File: src/rtl/mips_pipe_pkg.sv
// ---------------------------------------------------------------------------
// mips_pipe_pkg
// Shared types and defaults for the MIPS pipeline stage registers.
//   ex_mem_ctrl_t : MEM/WB control bundle carried from EX into MEM,
//                   bit order {mem_to_reg, mem_read, mem_write, bw, reg_write}
//   CTRL_NOP      : all-zero control word used for bubbles
//   occ_state_e   : occupancy of a two-entry skid buffer
// No ports (package).
// ---------------------------------------------------------------------------
package mips_pipe_pkg;

    localparam int XLEN_DEF = 32;
    localparam int RA_W_DEF = 5;

    typedef struct packed {
        logic mem_to_reg;
        logic mem_read;
        logic mem_write;
        logic bw;
        logic reg_write;
    } ex_mem_ctrl_t;

    localparam int CTRL_W_DEF = $bits(ex_mem_ctrl_t);

    // A bubble carries no write enables of any kind.
    localparam ex_mem_ctrl_t CTRL_NOP = '0;

    typedef enum logic [1:0] {
        OCC_EMPTY = 2'd0,
        OCC_ONE   = 2'd1,
        OCC_FULL  = 2'd2
    } occ_state_e;

endpackage

File: src/rtl/pipe_skid_buf.sv
// ---------------------------------------------------------------------------
// pipe_skid_buf
// Generic W-bit, two-entry skid buffer with valid/ready on both sides and a
// flush that squashes everything held plus the entry presented that cycle.
// The main register drives the output; the skid register catches the one
// entry that arrives while the output is stalled. in_ready is decoded from
// registered state only, so there is no combinational path from out_ready.
// Ports:
//   clk, rst            clock, synchronous active-high reset
//   flush               squash held and incoming entries
//   in_valid/in_ready   upstream handshake
//   in_data [W]         upstream payload
//   out_valid/out_ready downstream handshake
//   out_data [W]        payload held in the main register
// ---------------------------------------------------------------------------
module pipe_skid_buf
    import mips_pipe_pkg::*;
#(
    parameter int W = 8
) (
    input  logic         clk,
    input  logic         rst,
    input  logic         flush,
    input  logic         in_valid,
    output logic         in_ready,
    input  logic [W-1:0] in_data,
    output logic         out_valid,
    input  logic         out_ready,
    output logic [W-1:0] out_data
);

    occ_state_e   state_q, state_d;
    logic [W-1:0] main_q, main_d;
    logic [W-1:0] skid_q, skid_d;
    logic         do_accept;
    logic         do_release;

    assign in_ready  = (state_q != OCC_FULL);
    assign out_valid = (state_q != OCC_EMPTY);
    assign out_data  = main_q;

    assign do_accept  = in_valid & in_ready;
    assign do_release = out_valid & out_ready;

    // Next-state/data selection. Flush wins over everything; held data is
    // left in place because it is don't-care once the valid is dropped.
    // In FULL the skid entry is always the younger one, so it only ever
    // moves into main after main has been released.
    always_comb begin
        state_d = state_q;
        main_d  = main_q;
        skid_d  = skid_q;
        if (flush) begin
            state_d = OCC_EMPTY;
        end else begin
            case (state_q)
                OCC_EMPTY: begin
                    if (do_accept) begin
                        main_d  = in_data;
                        state_d = OCC_ONE;
                    end
                end
                OCC_ONE: begin
                    if (do_accept && do_release) begin
                        main_d = in_data;
                    end else if (do_accept) begin
                        skid_d  = in_data;
                        state_d = OCC_FULL;
                    end else if (do_release) begin
                        state_d = OCC_EMPTY;
                    end
                end
                OCC_FULL: begin
                    if (do_release) begin
                        main_d  = skid_q;
                        state_d = OCC_ONE;
                    end
                end
                default: begin
                    state_d = OCC_EMPTY;
                end
            endcase
        end
    end

    always_ff @(posedge clk) begin
        if (rst) begin
            state_q <= OCC_EMPTY;
            main_q  <= '0;
            skid_q  <= '0;
        end else begin
            state_q <= state_d;
            main_q  <= main_d;
            skid_q  <= skid_d;
        end
    end

endmodule

File: src/rtl/ex_mem_pipe_stage.sv
// ---------------------------------------------------------------------------
// ex_mem_pipe_stage
// EX->MEM pipeline register with valid/ready back-pressure, a two-entry skid
// buffer and flush. Carries ALU result, store data, destination register and
// the MEM/WB control bundle. Control is forced to CTRL_NOP whenever the
// output is not valid so a bubble can never write a register or memory.
// Optional build macro: EX_MEM_PERF_EN adds saturating stall/flush counters.
// Ports:
//   clk, rst                 clock, synchronous active-high reset
//   flush                    squash held and incoming entries
//   in_valid/in_ready        EX-side handshake (in_ready is registered)
//   in_alu, in_st_data       ALU result / address and store data [XLEN]
//   in_rdest [RA_W]          destination register
//   in_ctrl [CTRL_W]         {mem_to_reg, mem_read, mem_write, bw, reg_write}
//   out_valid/out_ready      MEM-side handshake
//   out_alu, out_st_data, out_rdest, out_ctrl   held entry
//   stall_cnt [CNT_W]        (EX_MEM_PERF_EN) cycles with out_valid & !out_ready
//   flush_cnt [CNT_W]        (EX_MEM_PERF_EN) flushes that killed a valid entry
// ---------------------------------------------------------------------------
module ex_mem_pipe_stage
    import mips_pipe_pkg::*;
#(
    parameter int XLEN   = XLEN_DEF,
    parameter int RA_W   = RA_W_DEF,
    parameter int CTRL_W = CTRL_W_DEF
`ifdef EX_MEM_PERF_EN
    ,
    parameter int CNT_W  = 16
`endif
) (
    input  logic              clk,
    input  logic              rst,
    input  logic              flush,
    input  logic              in_valid,
    output logic              in_ready,
    input  logic [XLEN-1:0]   in_alu,
    input  logic [XLEN-1:0]   in_st_data,
    input  logic [RA_W-1:0]   in_rdest,
    input  logic [CTRL_W-1:0] in_ctrl,
    output logic              out_valid,
    input  logic              out_ready,
    output logic [XLEN-1:0]   out_alu,
    output logic [XLEN-1:0]   out_st_data,
    output logic [RA_W-1:0]   out_rdest,
    output logic [CTRL_W-1:0] out_ctrl
`ifdef EX_MEM_PERF_EN
    ,
    output logic [CNT_W-1:0]  stall_cnt,
    output logic [CNT_W-1:0]  flush_cnt
`endif
);

    localparam int BUS_W = 2 * XLEN + RA_W + CTRL_W;

    logic [BUS_W-1:0]  in_bus;
    logic [BUS_W-1:0]  out_bus;
    logic [CTRL_W-1:0] held_ctrl;

    assign in_bus = {in_alu, in_st_data, in_rdest, in_ctrl};

    pipe_skid_buf #(
        .W(BUS_W)
    ) u_skid (
        .clk      (clk),
        .rst      (rst),
        .flush    (flush),
        .in_valid (in_valid),
        .in_ready (in_ready),
        .in_data  (in_bus),
        .out_valid(out_valid),
        .out_ready(out_ready),
        .out_data (out_bus)
    );

    assign {out_alu, out_st_data, out_rdest, held_ctrl} = out_bus;

    // Data fields may show stale values during a bubble; only control is
    // masked because it alone can cause side effects downstream.
    assign out_ctrl = out_valid ? held_ctrl : CTRL_W'(CTRL_NOP);

`ifdef EX_MEM_PERF_EN
    localparam logic [CNT_W-1:0] CNT_MAX = '1;

    logic [CNT_W-1:0] stall_cnt_q, stall_cnt_d;
    logic [CNT_W-1:0] flush_cnt_q, flush_cnt_d;
    logic             flush_kills;

    // A flush only counts when it actually destroys work: something held,
    // or an entry being accepted in the same cycle.
    assign flush_kills = flush & (out_valid | (in_valid & in_ready));

    // Both counters saturate instead of wrapping so a long run never reads
    // back as a small number.
    always_comb begin
        stall_cnt_d = stall_cnt_q;
        flush_cnt_d = flush_cnt_q;
        if (out_valid && !out_ready && (stall_cnt_q != CNT_MAX)) begin
            stall_cnt_d = stall_cnt_q + CNT_W'(1);
        end
        if (flush_kills && (flush_cnt_q != CNT_MAX)) begin
            flush_cnt_d = flush_cnt_q + CNT_W'(1);
        end
    end

    always_ff @(posedge clk) begin
        if (rst) begin
            stall_cnt_q <= '0;
            flush_cnt_q <= '0;
        end else begin
            stall_cnt_q <= stall_cnt_d;
            flush_cnt_q <= flush_cnt_d;
        end
    end

    assign stall_cnt = stall_cnt_q;
    assign flush_cnt = flush_cnt_q;
`endif

endmodule

File: config.mk
export PLATFORM = ihp-sg13g2
export DESIGN_NAME = ex_mem_pipe_stage
export DESIGN_NICKNAME = d
export VERILOG_FILES = /design/src/rtl/mips_pipe_pkg.sv /design/src/rtl/pipe_skid_buf.sv /design/src/rtl/ex_mem_pipe_stage.sv
export SDC_FILE = /design/constraint.sdc
export NUM_CORES = 1
export LEC_CHECK = 0
export BUFFER_PORTS_ARGS = -buffer_cell sg13g2_buf_1
export CAP_MARGIN = 25
export CORE_UTILIZATION = 57
export DETAILED_ROUTE_END_ITERATION = 6
export PLACE_DENSITY = 0.89
export SYNTH_ARGS = -nofsm -noshare
export SYNTH_HDL_FRONTEND = slang
export SYNTH_SLANG_ARGS = --single-unit
File: constraint.sdc
create_clock -name clk -period 1.2 [get_ports clk]
set_input_delay 0.18 -clock clk [delete_from_list [all_inputs] [get_ports clk]]
set_output_delay 0.18 -clock clk [all_outputs]
set_load 0.02 [all_outputs]
==> flow_metrics.py, run 1 <==
metrics = {
    "critical_path": {
        "path_buf_inv": 3,
        "worstSetupStartpointType": "flip-flop",
        "startpoint": "u_skid.state_q[1]",
        "rr_startpoint": "u_skid.state_q[0]",
        "cp_max_fo": 6,
        "worstPathCellList": "buf_8 -> nor2_2 -> buf_8 -> nor2b_1 -> buf_2",
        "critPathKind": "reg2out",
        "slowest_delay_ns": 0.21,
        "cp_data_arrival_time_ns": 0.99,
        "critPathRequiredTime_ns": 1.02,
        "cpMaxStageDelayCell": "dfrbpq_2",
        "reg2reg_slack_ns": 0.03,
        "crit_family": "buffers and inverters",
        "critical_path.endpoint_type": "output pin",
        "crit_top_cell": "buf_8",
    },
    "final_layout": {
        "finalNetCount": 1335,
        "area_delta_synth_final_pct": 29.9,
        "layout_common_cells": "buf_1, nand2_1, tiehi",
        "final_common_cell": "buf_1",
        "utilization_pct": 75.8,
        "layout-drive-gt1-share_pct": 24.5,
        "fin_cells": 1264,
        "diodes": 0,
    },
    "clock_network": {
        "clk_pin_slew_worst_paths_ns": 0.03,
        "clockRootBuffer": "buf_8",
        "htreeDepth": 5,
        "clock-sinks": 150,
        "cts_tree": "done",
        "cts_buffers": 49,
        "cts_buffer_depth": 3,
        "insertion_delay_ns": 0.37,
    },
    "global_route": {
        "grt_pass1_wl_um": 49800,
        "grt_max_degree": 17,
        "grt_use_total_pct": 10.7,
        "antenna_found_initial": 0,
        "grt_pass1_vias": 7419,
        "grt-ovfl-total": 0,
    },
    "logic_synthesis": {
        "ys_seq_area_share_pct": 46.9,
        "synth_cell_type_count": 24,
        "synthCells": 848,
        "synth-seq-cells": 150,
        "ys_warn_count": 1,
        "syn_avg_cell_area_um2": 18.5,
        "synth_area_mm2": 0.0157,
    },
    "timing": {
        "max_freq_mhz": 852,
        "worst_slack_ns": 0.0268,
        "fin_crit_sh_pct": 97.8,
        "tightestPinTransition_ns": 0.280,
        "skew_ns": 0.00705,
        "setup_viol": 0,
        "fin_crit_ns": 1.17,
        "finalSetupTns_ns": 0,
        "rsz0062_at_grt": "true",
        "drv_fanout": 1,
        "hold_viol": 0,
        "holdWs_ns": 0.0145,
        "slew_violations": 0,
        "slew_headroom_pct": 88.8,
    },
    "floorplanning": {
        "start_util_pct": 58.4,
        "nWellTaps": 0,
        "io_pins": 155,
        "rows": 43,
        "core_area_mm2": 0.0268,
        "die_area_mm2": 0.0403,
        "die_w_um": 201,
        "die_h_um": 201,
    },
    "flow_run": {
        "drv_cap": 0,
    },
    "place": {
        "post-place-cells": 1134,
        "portBuffers": 154,
        "dp_hpwl_um": 23100,
        "routabilityCongestion": 0.510,
        "post-place-ws_ns": -0.0439,
    },
    "hold_path": {
        "min_from": "in_st_data[7]",
        "min_path_type": "in2reg",
    },
    "detailed_routing": {
        "first_iter_violations": 325,
        "vias_per_cell": 5.57,
        "wirelength_um": 32400,
        "route.detailed.drc": 0,
        "firstDrtPassIters": 4,
        "vias": 7044,
        "postRouteAntennaNets": 0,
        "wl_per_cell_um": 25.6,
    },
    "outcome": {
        "violations": "max-fanout violations",
        "outcome": "complete, but fails checks",
    },
    "pwr": {
        "peakVddDrop_v": 0.0140,
        "power_leakage_nw": 579,
        "p_per_area_mw_per_mm2": 692,
    },
}
## cell families after synthesis
| family | after synthesis | synth area share, % |
|---|---|---|
| simple gates | 316 | 21.3 |
| compound gates | 154 | 11.0 |
| buf+inv | 153 | 12.2 |
| flops | 150 | 46.9 |
| mux | 74 | 8.57 |
| other cells | 1 | 0.0463 |
## state kept, by name (all words and copies together), names as in the netlist
signal,flops
u_skid.out_data,74
u_skid.skid_q,74
u_skid.state_q,2
## where the power goes
group / total (W) / internal [W] / switching (W)
sequential: 0.00708 / 0.00701 / 0.0000747
clock: 0.00572 / 0.00397 / 0.00175
combinational: 0.00127 / 0.000572 / 0.000702
total: 0.0141 / 0.0116 / 0.00253
## path summary, 6_finish.rpt
path,to,cells after the start
min reg2reg,u_skid.out_data[73],2
min,u_skid.skid_q[17],3
max reg2reg,u_skid.out_data[62],7
max,out_ctrl[4],5
## synth_stat cells
cell      instances  area share (%)
a21oi_2          60             5.6
or3_1             1           0.081
nor3_1           51             3.0
o21ai_1           2            0.12
nor2b_1           7            0.41
a22oi_1           1           0.069
inv_1             3            0.10
nand3_1           1           0.058
nand3b_1          1           0.081
nor2b_2           1           0.081
buf_16            8             2.3
buf_8            22             3.3
a21oi_1          91             5.3
nand2b_2          2            0.19
mux2_1           74             8.6
nor2_1            1           0.046
buf_2            10            0.58
tiehi             1           0.046
nor3_2           99              10
dfrbpq_1        150              47
nand2_1         151             7.0
nand2b_1          1           0.058
buf_1            93             4.3
buf_4            17             1.6
## per-layer routing
| metal | GRT usage (%) | wire [µm] |
|---|---|---|
| Metal2 | 28.3 | 18100 |
| Metal3 | 15.6 | 13000 |
| Metal4 | 0.232 | 1340 |
| Metal5 | 0 | 9 |
## stage by stage
stage	total power [W]	area, µm²
global placement	0.00819	17400
floorplan	0.00796	16700
global route	0.0145	20400
detailed placement	0.00822	17400
finish	0.0141	20400
CTS	0.0141	20000
## cell type report
class / instances / area, µm²
fillers: 1068 / 6490
flip-flops and latches: 150 / 7350
tie cells: 150 / 1090
clock buffers: 49 / 1500
multi-input cells: 544 / 6500
repair buffers: 358 / 3840
clock inverters: 10 / 54.4
inverters: 3 / 16.3
## what timing repair did
item	CTS	global route
resized for setup	17	35
hold buffers	57	1
pin swaps	1	6
hold endpoints to repair	57	1
setup buffers	2	12
endpoints found under the setup margin	11	55
## worst min-delay path, cell delays in order
cell and delay (ns):
buf_1 0.07, nand2_1 0.04, a21oi_1 0.06
No activity file was read; power rests on OpenSTA's default activity.
==> run 2: changes to the inputs <==
--- a/config.mk
+++ b/config.mk
@@ -5,11 +5,13 @@
 export SDC_FILE = /design/constraint.sdc
 export NUM_CORES = 1
 export LEC_CHECK = 0
+export ABC_AREA = 1
 export BUFFER_PORTS_ARGS = -buffer_cell sg13g2_buf_1
 export CAP_MARGIN = 25
 export CORE_UTILIZATION = 57
 export DETAILED_ROUTE_END_ITERATION = 6
 export PLACE_DENSITY = 0.89
+export SKIP_CTS_REPAIR_TIMING = 1
 export SYNTH_ARGS = -nofsm -noshare
 export SYNTH_HDL_FRONTEND = slang
 export SYNTH_SLANG_ARGS = --single-unit
==> run 2 against run 1 <==
  * The run still ends with max-fanout violations unresolved
  * Wire length fell by 4.8%
  * Utilization rose by 0.96 points
  * First-iteration DRC count is 32% higher
  * Setup slack worse by 0.0065 ns
  * Clock-buffer cell count unchanged
  * Die area decreased by 4.1%
  * Via count is 5.6% higher
  * Combinational power increased by 3%
  * Synthesized cell count grew 26%
  * Sequential share of layout area increased by 1.3 points
  * Critical path type is now reg2reg
  * Largest power group unchanged
==> flow_metrics.py, run 2 <==
metrics = {
    "critical_path": {
        "slowest_delay_ns": 0.21,
        "critical_path.endpoint_type": "flip-flop",
        "critPathKind": "reg2reg",
        "worstSetupStartpointType": "flip-flop",
        "path_buf_inv": 5,
        "worst_r2r_endpoint": "u_skid.skid_q[41]",
        "crit_top_cell": "buf_8",
        "rr_startpoint": "u_skid.state_q[0]",
        "critPathRequiredTime_ns": 1.45,
        "cpMaxStageDelayCell": "dfrbpq_2",
        "cp_data_arrival_time_ns": 1.43,
        "worstPathCellList": "inv_4 -> nor2_2 -> nand4_1 -> buf_2 -> buf_8 -> buf_16 -> buf_8 -> o21ai_1 -> a21oi_1",
        "crit_family": "buffers and inverters",
        "reg2reg_slack_ns": 0.02,
        "reg2reg_depth": 9,
        "cp_max_fo": 8,
    },
    "timing": {
        "tightestPinTransition_ns": 0.182,
        "slew_headroom_pct": 92.7,
        "hold_viol": 0,
        "rsz0062_at_grt": "true",
        "max_freq_mhz": 848,
        "fin_crit_ns": 1.18,
        "setup_viol": 0,
        "drv_fanout": 1,
        "fin_crit_sh_pct": 98.3,
        "skew_ns": 0.00608,
        "holdWs_ns": 0.0194,
        "slew_violations": 0,
    },
    "clock_network": {
        "clockRootBuffer": "buf_8",
        "cts_buffer_depth": 3,
        "cts_buffers": 49,
        "clk_pin_slew_worst_paths_ns": 0.03,
        "insertion_delay_ns": 0.38,
        "cts_tree": "done",
        "htreeDepth": 5,
        "clock-sinks": 150,
    },
    "final_layout": {
        "fin_cells": 1452,
        "final_common_cell": "buf_1",
        "area_delta_synth_final_pct": 32.0,
        "layout-drive-gt1-share_pct": 11.1,
        "layout_common_cells": "buf_1, nor2_1, tiehi",
        "diodes": 0,
        "final_area_mm2": 0.0197,
        "finalNetCount": 1523,
    },
    "floorplanning": {
        "rows": 42,
        "die_h_um": 197,
        "core_area_mm2": 0.0256,
        "die_area_mm2": 0.0387,
        "io_pins": 155,
        "start_util_pct": 58.2,
        "nWellTaps": 0,
        "die_w_um": 197,
    },
    "global_route": {
        "grt_use_total_pct": 10.5,
        "grt_pass1_vias": 7396,
        "antenna_found_initial": 0,
        "grt-ovfl-total": 0,
        "grt_max_degree": 17,
        "grt_pass1_wl_um": 47500,
    },
    "logic_synthesis": {
        "ys_warn_count": 1,
        "synth_cell_type_count": 18,
        "synth_most_common_cell": "nor2_1",
        "synth_top_area_share_pct": 49.3,
        "synth_area_mm2": 0.0149,
        "synth_top_area_cell": "dfrbpq_1",
        "synthCells": 1072,
        "synth_flop_cell": "dfrbpq_1",
        "syn_avg_cell_area_um2": 13.9,
        "ys_seq_area_share_pct": 49.3,
        "synth-seq-cells": 150,
        "synth.top_cells.by_count": "nor2_1, dfrbpq_1, nor2b_1",
        "synthTopCellsByArea": "dfrbpq_1, nor2b_1, nor2_1, a21oi_1, buf_1",
    },
    "place": {
        "dp_hpwl_um": 22600,
        "postPlaceCellArea_mm2": 0.0173,
        "portBuffers": 154,
        "routabilityCongestion": 0.527,
        "post-place-cells": 1363,
    },
    "pwr": {
        "power_leakage_nw": 513,
        "power.total_w": 0.0142,
        "p_per_area_mw_per_mm2": 720,
        "peakVddDrop_v": 0.00854,
    },
    "outcome": {
        "outcome": "complete, but fails checks",
        "violations": "max-fanout violations",
    },
    "detailed_routing": {
        "wirelength_um": 30800,
        "vias": 7441,
        "postRouteAntennaNets": 0,
        "firstDrtPassIters": 5,
        "first_iter_violations": 430,
        "wl_metal4_um": 1050,
        "vias_per_cell": 5.12,
        "wl_per_cell_um": 21.2,
        "route.detailed.drc": 0,
        "metal2_length_um": 17200,
        "route.metal3.wl_um": 12500,
    },
    "flow_run": {
        "drv_cap": 0,
    },
    "hold_path": {
        "hold_end": "u_skid.skid_q[57]",
        "min_delay_path_depth": 3,
        "min_path_type": "in2reg",
        "min_from": "in_alu[15]",
    },
}
## run 2: cell count changes in the layout (fill, tap and decap cells not counted), moves of 74 or more
cell	change
nor3_2	-110
inv_1	+83
nor2_1	+153
nand3_1	+75
mux2_1	-74
nor2b_1	+135
## run 2: tightest hold or removal path, cell delays in order
cell and delay, ns:
buf_1 0.06, o21ai_1 0.08, a21oi_1 0.03
## run 2: how the worst max path moves through the flow
stage               depth (start not counted)                   to  slack [ns]               from
finish                                      9    u_skid.skid_q[41]        0.02  u_skid.state_q[0]
CTS                                         5             in_ready       -0.24  u_skid.state_q[0]
global route                               10  u_skid.out_data[65]       -0.07  u_skid.state_q[1]
global placement                           10  u_skid.out_data[24]        0.03          out_ready
detailed placement                          9    u_skid.skid_q[72]       -0.20  u_skid.state_q[0]
floorplan                                  10  u_skid.out_data[14]        0.21  u_skid.state_q[0]
## run 2: final cells by class
cell class | instances | area, µm²
fill | 1122 | 5940
sequential | 150 | 7350
inverter | 88 | 486
clock buffer | 49 | 1500
clock inverter | 10 | 54.4
tie | 150 | 1090
timing repair buffer | 316 | 3290
multi-input combinational | 689 | 5890
## run 2: report_power, final
part / switching (W) / internal [W]
registers: 0.0000649 / 0.00707
logic: 0.000689 / 0.000623
clock network: 0.00174 / 0.00397
## run 2: per-stage QoR
step           utilization (%)  worst slack (ns)  TNS (ns)
2_1_floorplan                -             0.205         0
4_1_cts                   73.7            -0.241     -4.08
6_report                  76.8            0.0204         0
5_1_grt                   76.8           -0.0679     -1.62
3_5_place_dp              67.6            -0.202     -5.53
3_3_place_gp              67.5            0.0258         0
## run 2: logic make-up after synthesis
| group | Yosys count | synth area share, % |
|---|---|---|
| compound gates | 151 | 9.24 |
| buf+inv | 232 | 11.5 |
| other cells | 1 | 0.0487 |
| simple gates | 538 | 29.9 |
| flops | 150 | 49.3 |
## run 2: per-layer routing
metal	share of wire, %	vias up	GRT usage, %
Metal1	-	3997	-
Metal2	56	3239	27.7
Metal3	41	196	15.6
Metal4	3.4	9	0.0573
Metal5	0.11	-	0
==> run 3: changes to the inputs <==
--- a/config.mk
+++ b/config.mk
@@ -6,7 +6,7 @@
 export NUM_CORES = 1
 export LEC_CHECK = 0
 export ABC_AREA = 1
-export BUFFER_PORTS_ARGS = -buffer_cell sg13g2_buf_1
+export BUFFER_PORTS_ARGS = -buffer_cell sg13g2_buf_2
 export CAP_MARGIN = 25
 export CORE_UTILIZATION = 57
 export DETAILED_ROUTE_END_ITERATION = 6
==> run 3 against run 2 <==
  * Highest routed layer unchanged
  * Flip-flop and latch count stayed put
  * The flow still finishes with violations (max-fanout violations)
  * Power down 0.17%
  * Via count shrank 2.3%
  * Utilization is 1.3 points lower
  * Die area is the same
  * Wire length shrank 3.0%
  * Sequential power about the same
  * Largest cell class unchanged
  * Final area fell by 1.7%
  * Sequential share of layout area grew 0.63 points
  * Worst hold slack barely moved
  * Non-clock buffer count is 26 lower
  * Largest power group unchanged
==> flow_metrics.py, run 3 (synthesis results as in run 2) <==
metrics = {
    "outcome": {
        "outcome": "complete, but fails checks",
        "violations": "max-fanout violations",
    },
    "critical_path": {
        "reg2reg_depth": 10,
        "crit_top_cell": "buf_8",
        "critical_path.endpoint_type": "output pin",
        "worstPathCellList": "inv_2 -> nand2_2 -> buf_8 -> buf_8 -> buf_8",
        "worstSetupStartpointType": "flip-flop",
        "cp_data_arrival_time_ns": 0.97,
        "cp.depth": 5,
        "path_buf_inv": 4,
        "slowest_delay_ns": 0.20,
        "crit_family": "buffers and inverters",
        "cpMaxStageDelayCell": "dfrbpq_2",
        "critPathKind": "reg2out",
        "critPathRequiredTime_ns": 1.02,
        "cp_max_fo": 8,
    },
    "detailed_routing": {
        "route.metal3.wl_um": 12600,
        "wl_per_cell_um": 21.0,
        "vias_per_cell": 5.10,
        "wl_metal4_um": 814,
        "metal2_length_um": 16500,
        "wirelength_um": 29900,
        "first_iter_violations": 492,
        "firstDrtPassIters": 5,
        "vias": 7273,
        "route.detailed.drc": 0,
        "postRouteAntennaNets": 0,
    },
    "timing": {
        "drv_fanout": 1,
        "skew_ns": 0.00541,
        "hold_viol": 0,
        "slew_headroom_pct": 92.8,
        "worst_slack_ns": 0.0513,
        "holdWs_ns": 0.0190,
        "fin_crit_ns": 1.15,
        "fin_crit_sh_pct": 95.7,
        "rsz0062_at_grt": "true",
        "tightestPinTransition_ns": 0.181,
        "max_freq_mhz": 871,
        "slew_violations": 0,
        "setup_viol": 0,
    },
    "hold_path": {
        "min_path_type": "in2reg",
        "min_delay_path_depth": 3,
    },
    "clock_network": {
        "clock-sinks": 150,
        "cts_tree": "done",
        "htreeDepth": 5,
        "cts_buffers": 49,
        "clockRootBuffer": "buf_8",
        "insertion_delay_ns": 0.37,
        "clk_pin_slew_worst_paths_ns": 0.03,
        "cts_buffer_depth": 3,
    },
    "floorplanning": {
        "start_util_pct": 58.2,
        "die_h_um": 197,
        "rows": 42,
        "die_w_um": 197,
        "die_area_mm2": 0.0387,
        "nWellTaps": 0,
        "io_pins": 155,
        "core_area_mm2": 0.0256,
    },
    "final_layout": {
        "diodes": 0,
        "area_delta_synth_final_pct": 29.9,
        "finalNetCount": 1497,
        "layout_common_cells": "buf_2, nor2_1, tiehi",
        "final_common_cell": "buf_2",
        "layout-drive-gt1-share_pct": 20.5,
    },
    "global_route": {
        "grt_pass1_vias": 7372,
        "grt_pass1_wl_um": 46600,
        "grt_max_degree": 17,
        "grt_use_total_pct": 10.2,
        "grt-ovfl-total": 0,
        "antenna_found_initial": 0,
    },
    "place": {
        "portBuffers": 154,
        "routabilityCongestion": 0.522,
        "post-place-ws_ns": -0.0419,
        "dp_hpwl_um": 22400,
    },
    "pwr": {
        "p_per_area_mw_per_mm2": 731,
        "peakVddDrop_v": 0.0165,
        "power_leakage_nw": 536,
        "power.total_w": 0.0141,
    },
    "flow_run": {
        "drv_cap": 0,
    },
}
run 3: cell count changes in the layout (fill, tap and decap cells not counted), moves of 2 or more:
cell / previous run / this run
nand2_2: 4 / 2
buf_1: 216 / 56
buf_4: 17 / 28
a21oi_2: 3 / 1
buf_16: 21 / 16
a21oi_1: 74 / 76
nor2b_1: 139 / 146
dlygate4sd3_1: 12 / 3
buf_8: 64 / 54
nor2b_2: 10 / 3
buf_2: 35 / 182
nand2_1: 82 / 84
run 3: path summary, 6_finish.rpt:
path                          start                   to  slack [ns]
setup / recovery  u_skid.state_q[0]             in_ready        0.05
hold / removal           in_alu[20]    u_skid.skid_q[62]        0.02
setup reg to reg  u_skid.state_q[0]  u_skid.out_data[25]        0.06
hold reg to reg   u_skid.skid_q[38]    u_skid.skid_q[38]        0.29
run 3: cell type report:
cell class / count / area (µm²)
Fill cell: 1122 / 6270
Timing Repair Buffer: 290 / 3010
Clock inverter: 10 / 54.4
Multi-Input combinational cell: 689 / 5850
Sequential cell: 150 / 7350
Inverter: 88 / 483
Clock buffer: 49 / 1500
Tie cell: 150 / 1090
run 3: stage by stage:
stage               util [%]  setup TNS (ns)  cell area [µm²]  std cells
floorplan                  -               0            16000       1221
finish                  75.5               0            19300       1426
global placement        68.3         -0.0694            17500       1361
CTS                     74.4          -0.291            19000       1420
global route            75.5         -0.0494            19300       1426
detailed placement      68.3          -0.514            17500       1361
run 3: report_power, final:
group	switching, W	internal [W]
logic	0.000667	0.000630
registers	0.0000621	0.00707
clock network	0.00174	0.00397
run 3: layer usage:
| metal | track usage (%) | vias up | part of all wire (%) |
|---|---|---|---|
| Metal4 | 0.138 | 4 | 2.7 |
| Metal5 | 0 | - | 0.017 |
| Metal2 | 26.4 | 3168 | 55 |
| Metal1 | - | 3946 | - |
| Metal3 | 15.6 | 155 | 42 |
run 3: tightest hold or removal path: stages:
cell     delay, ns
buf_2         0.06
o21ai_1       0.08
a21oi_1       0.03
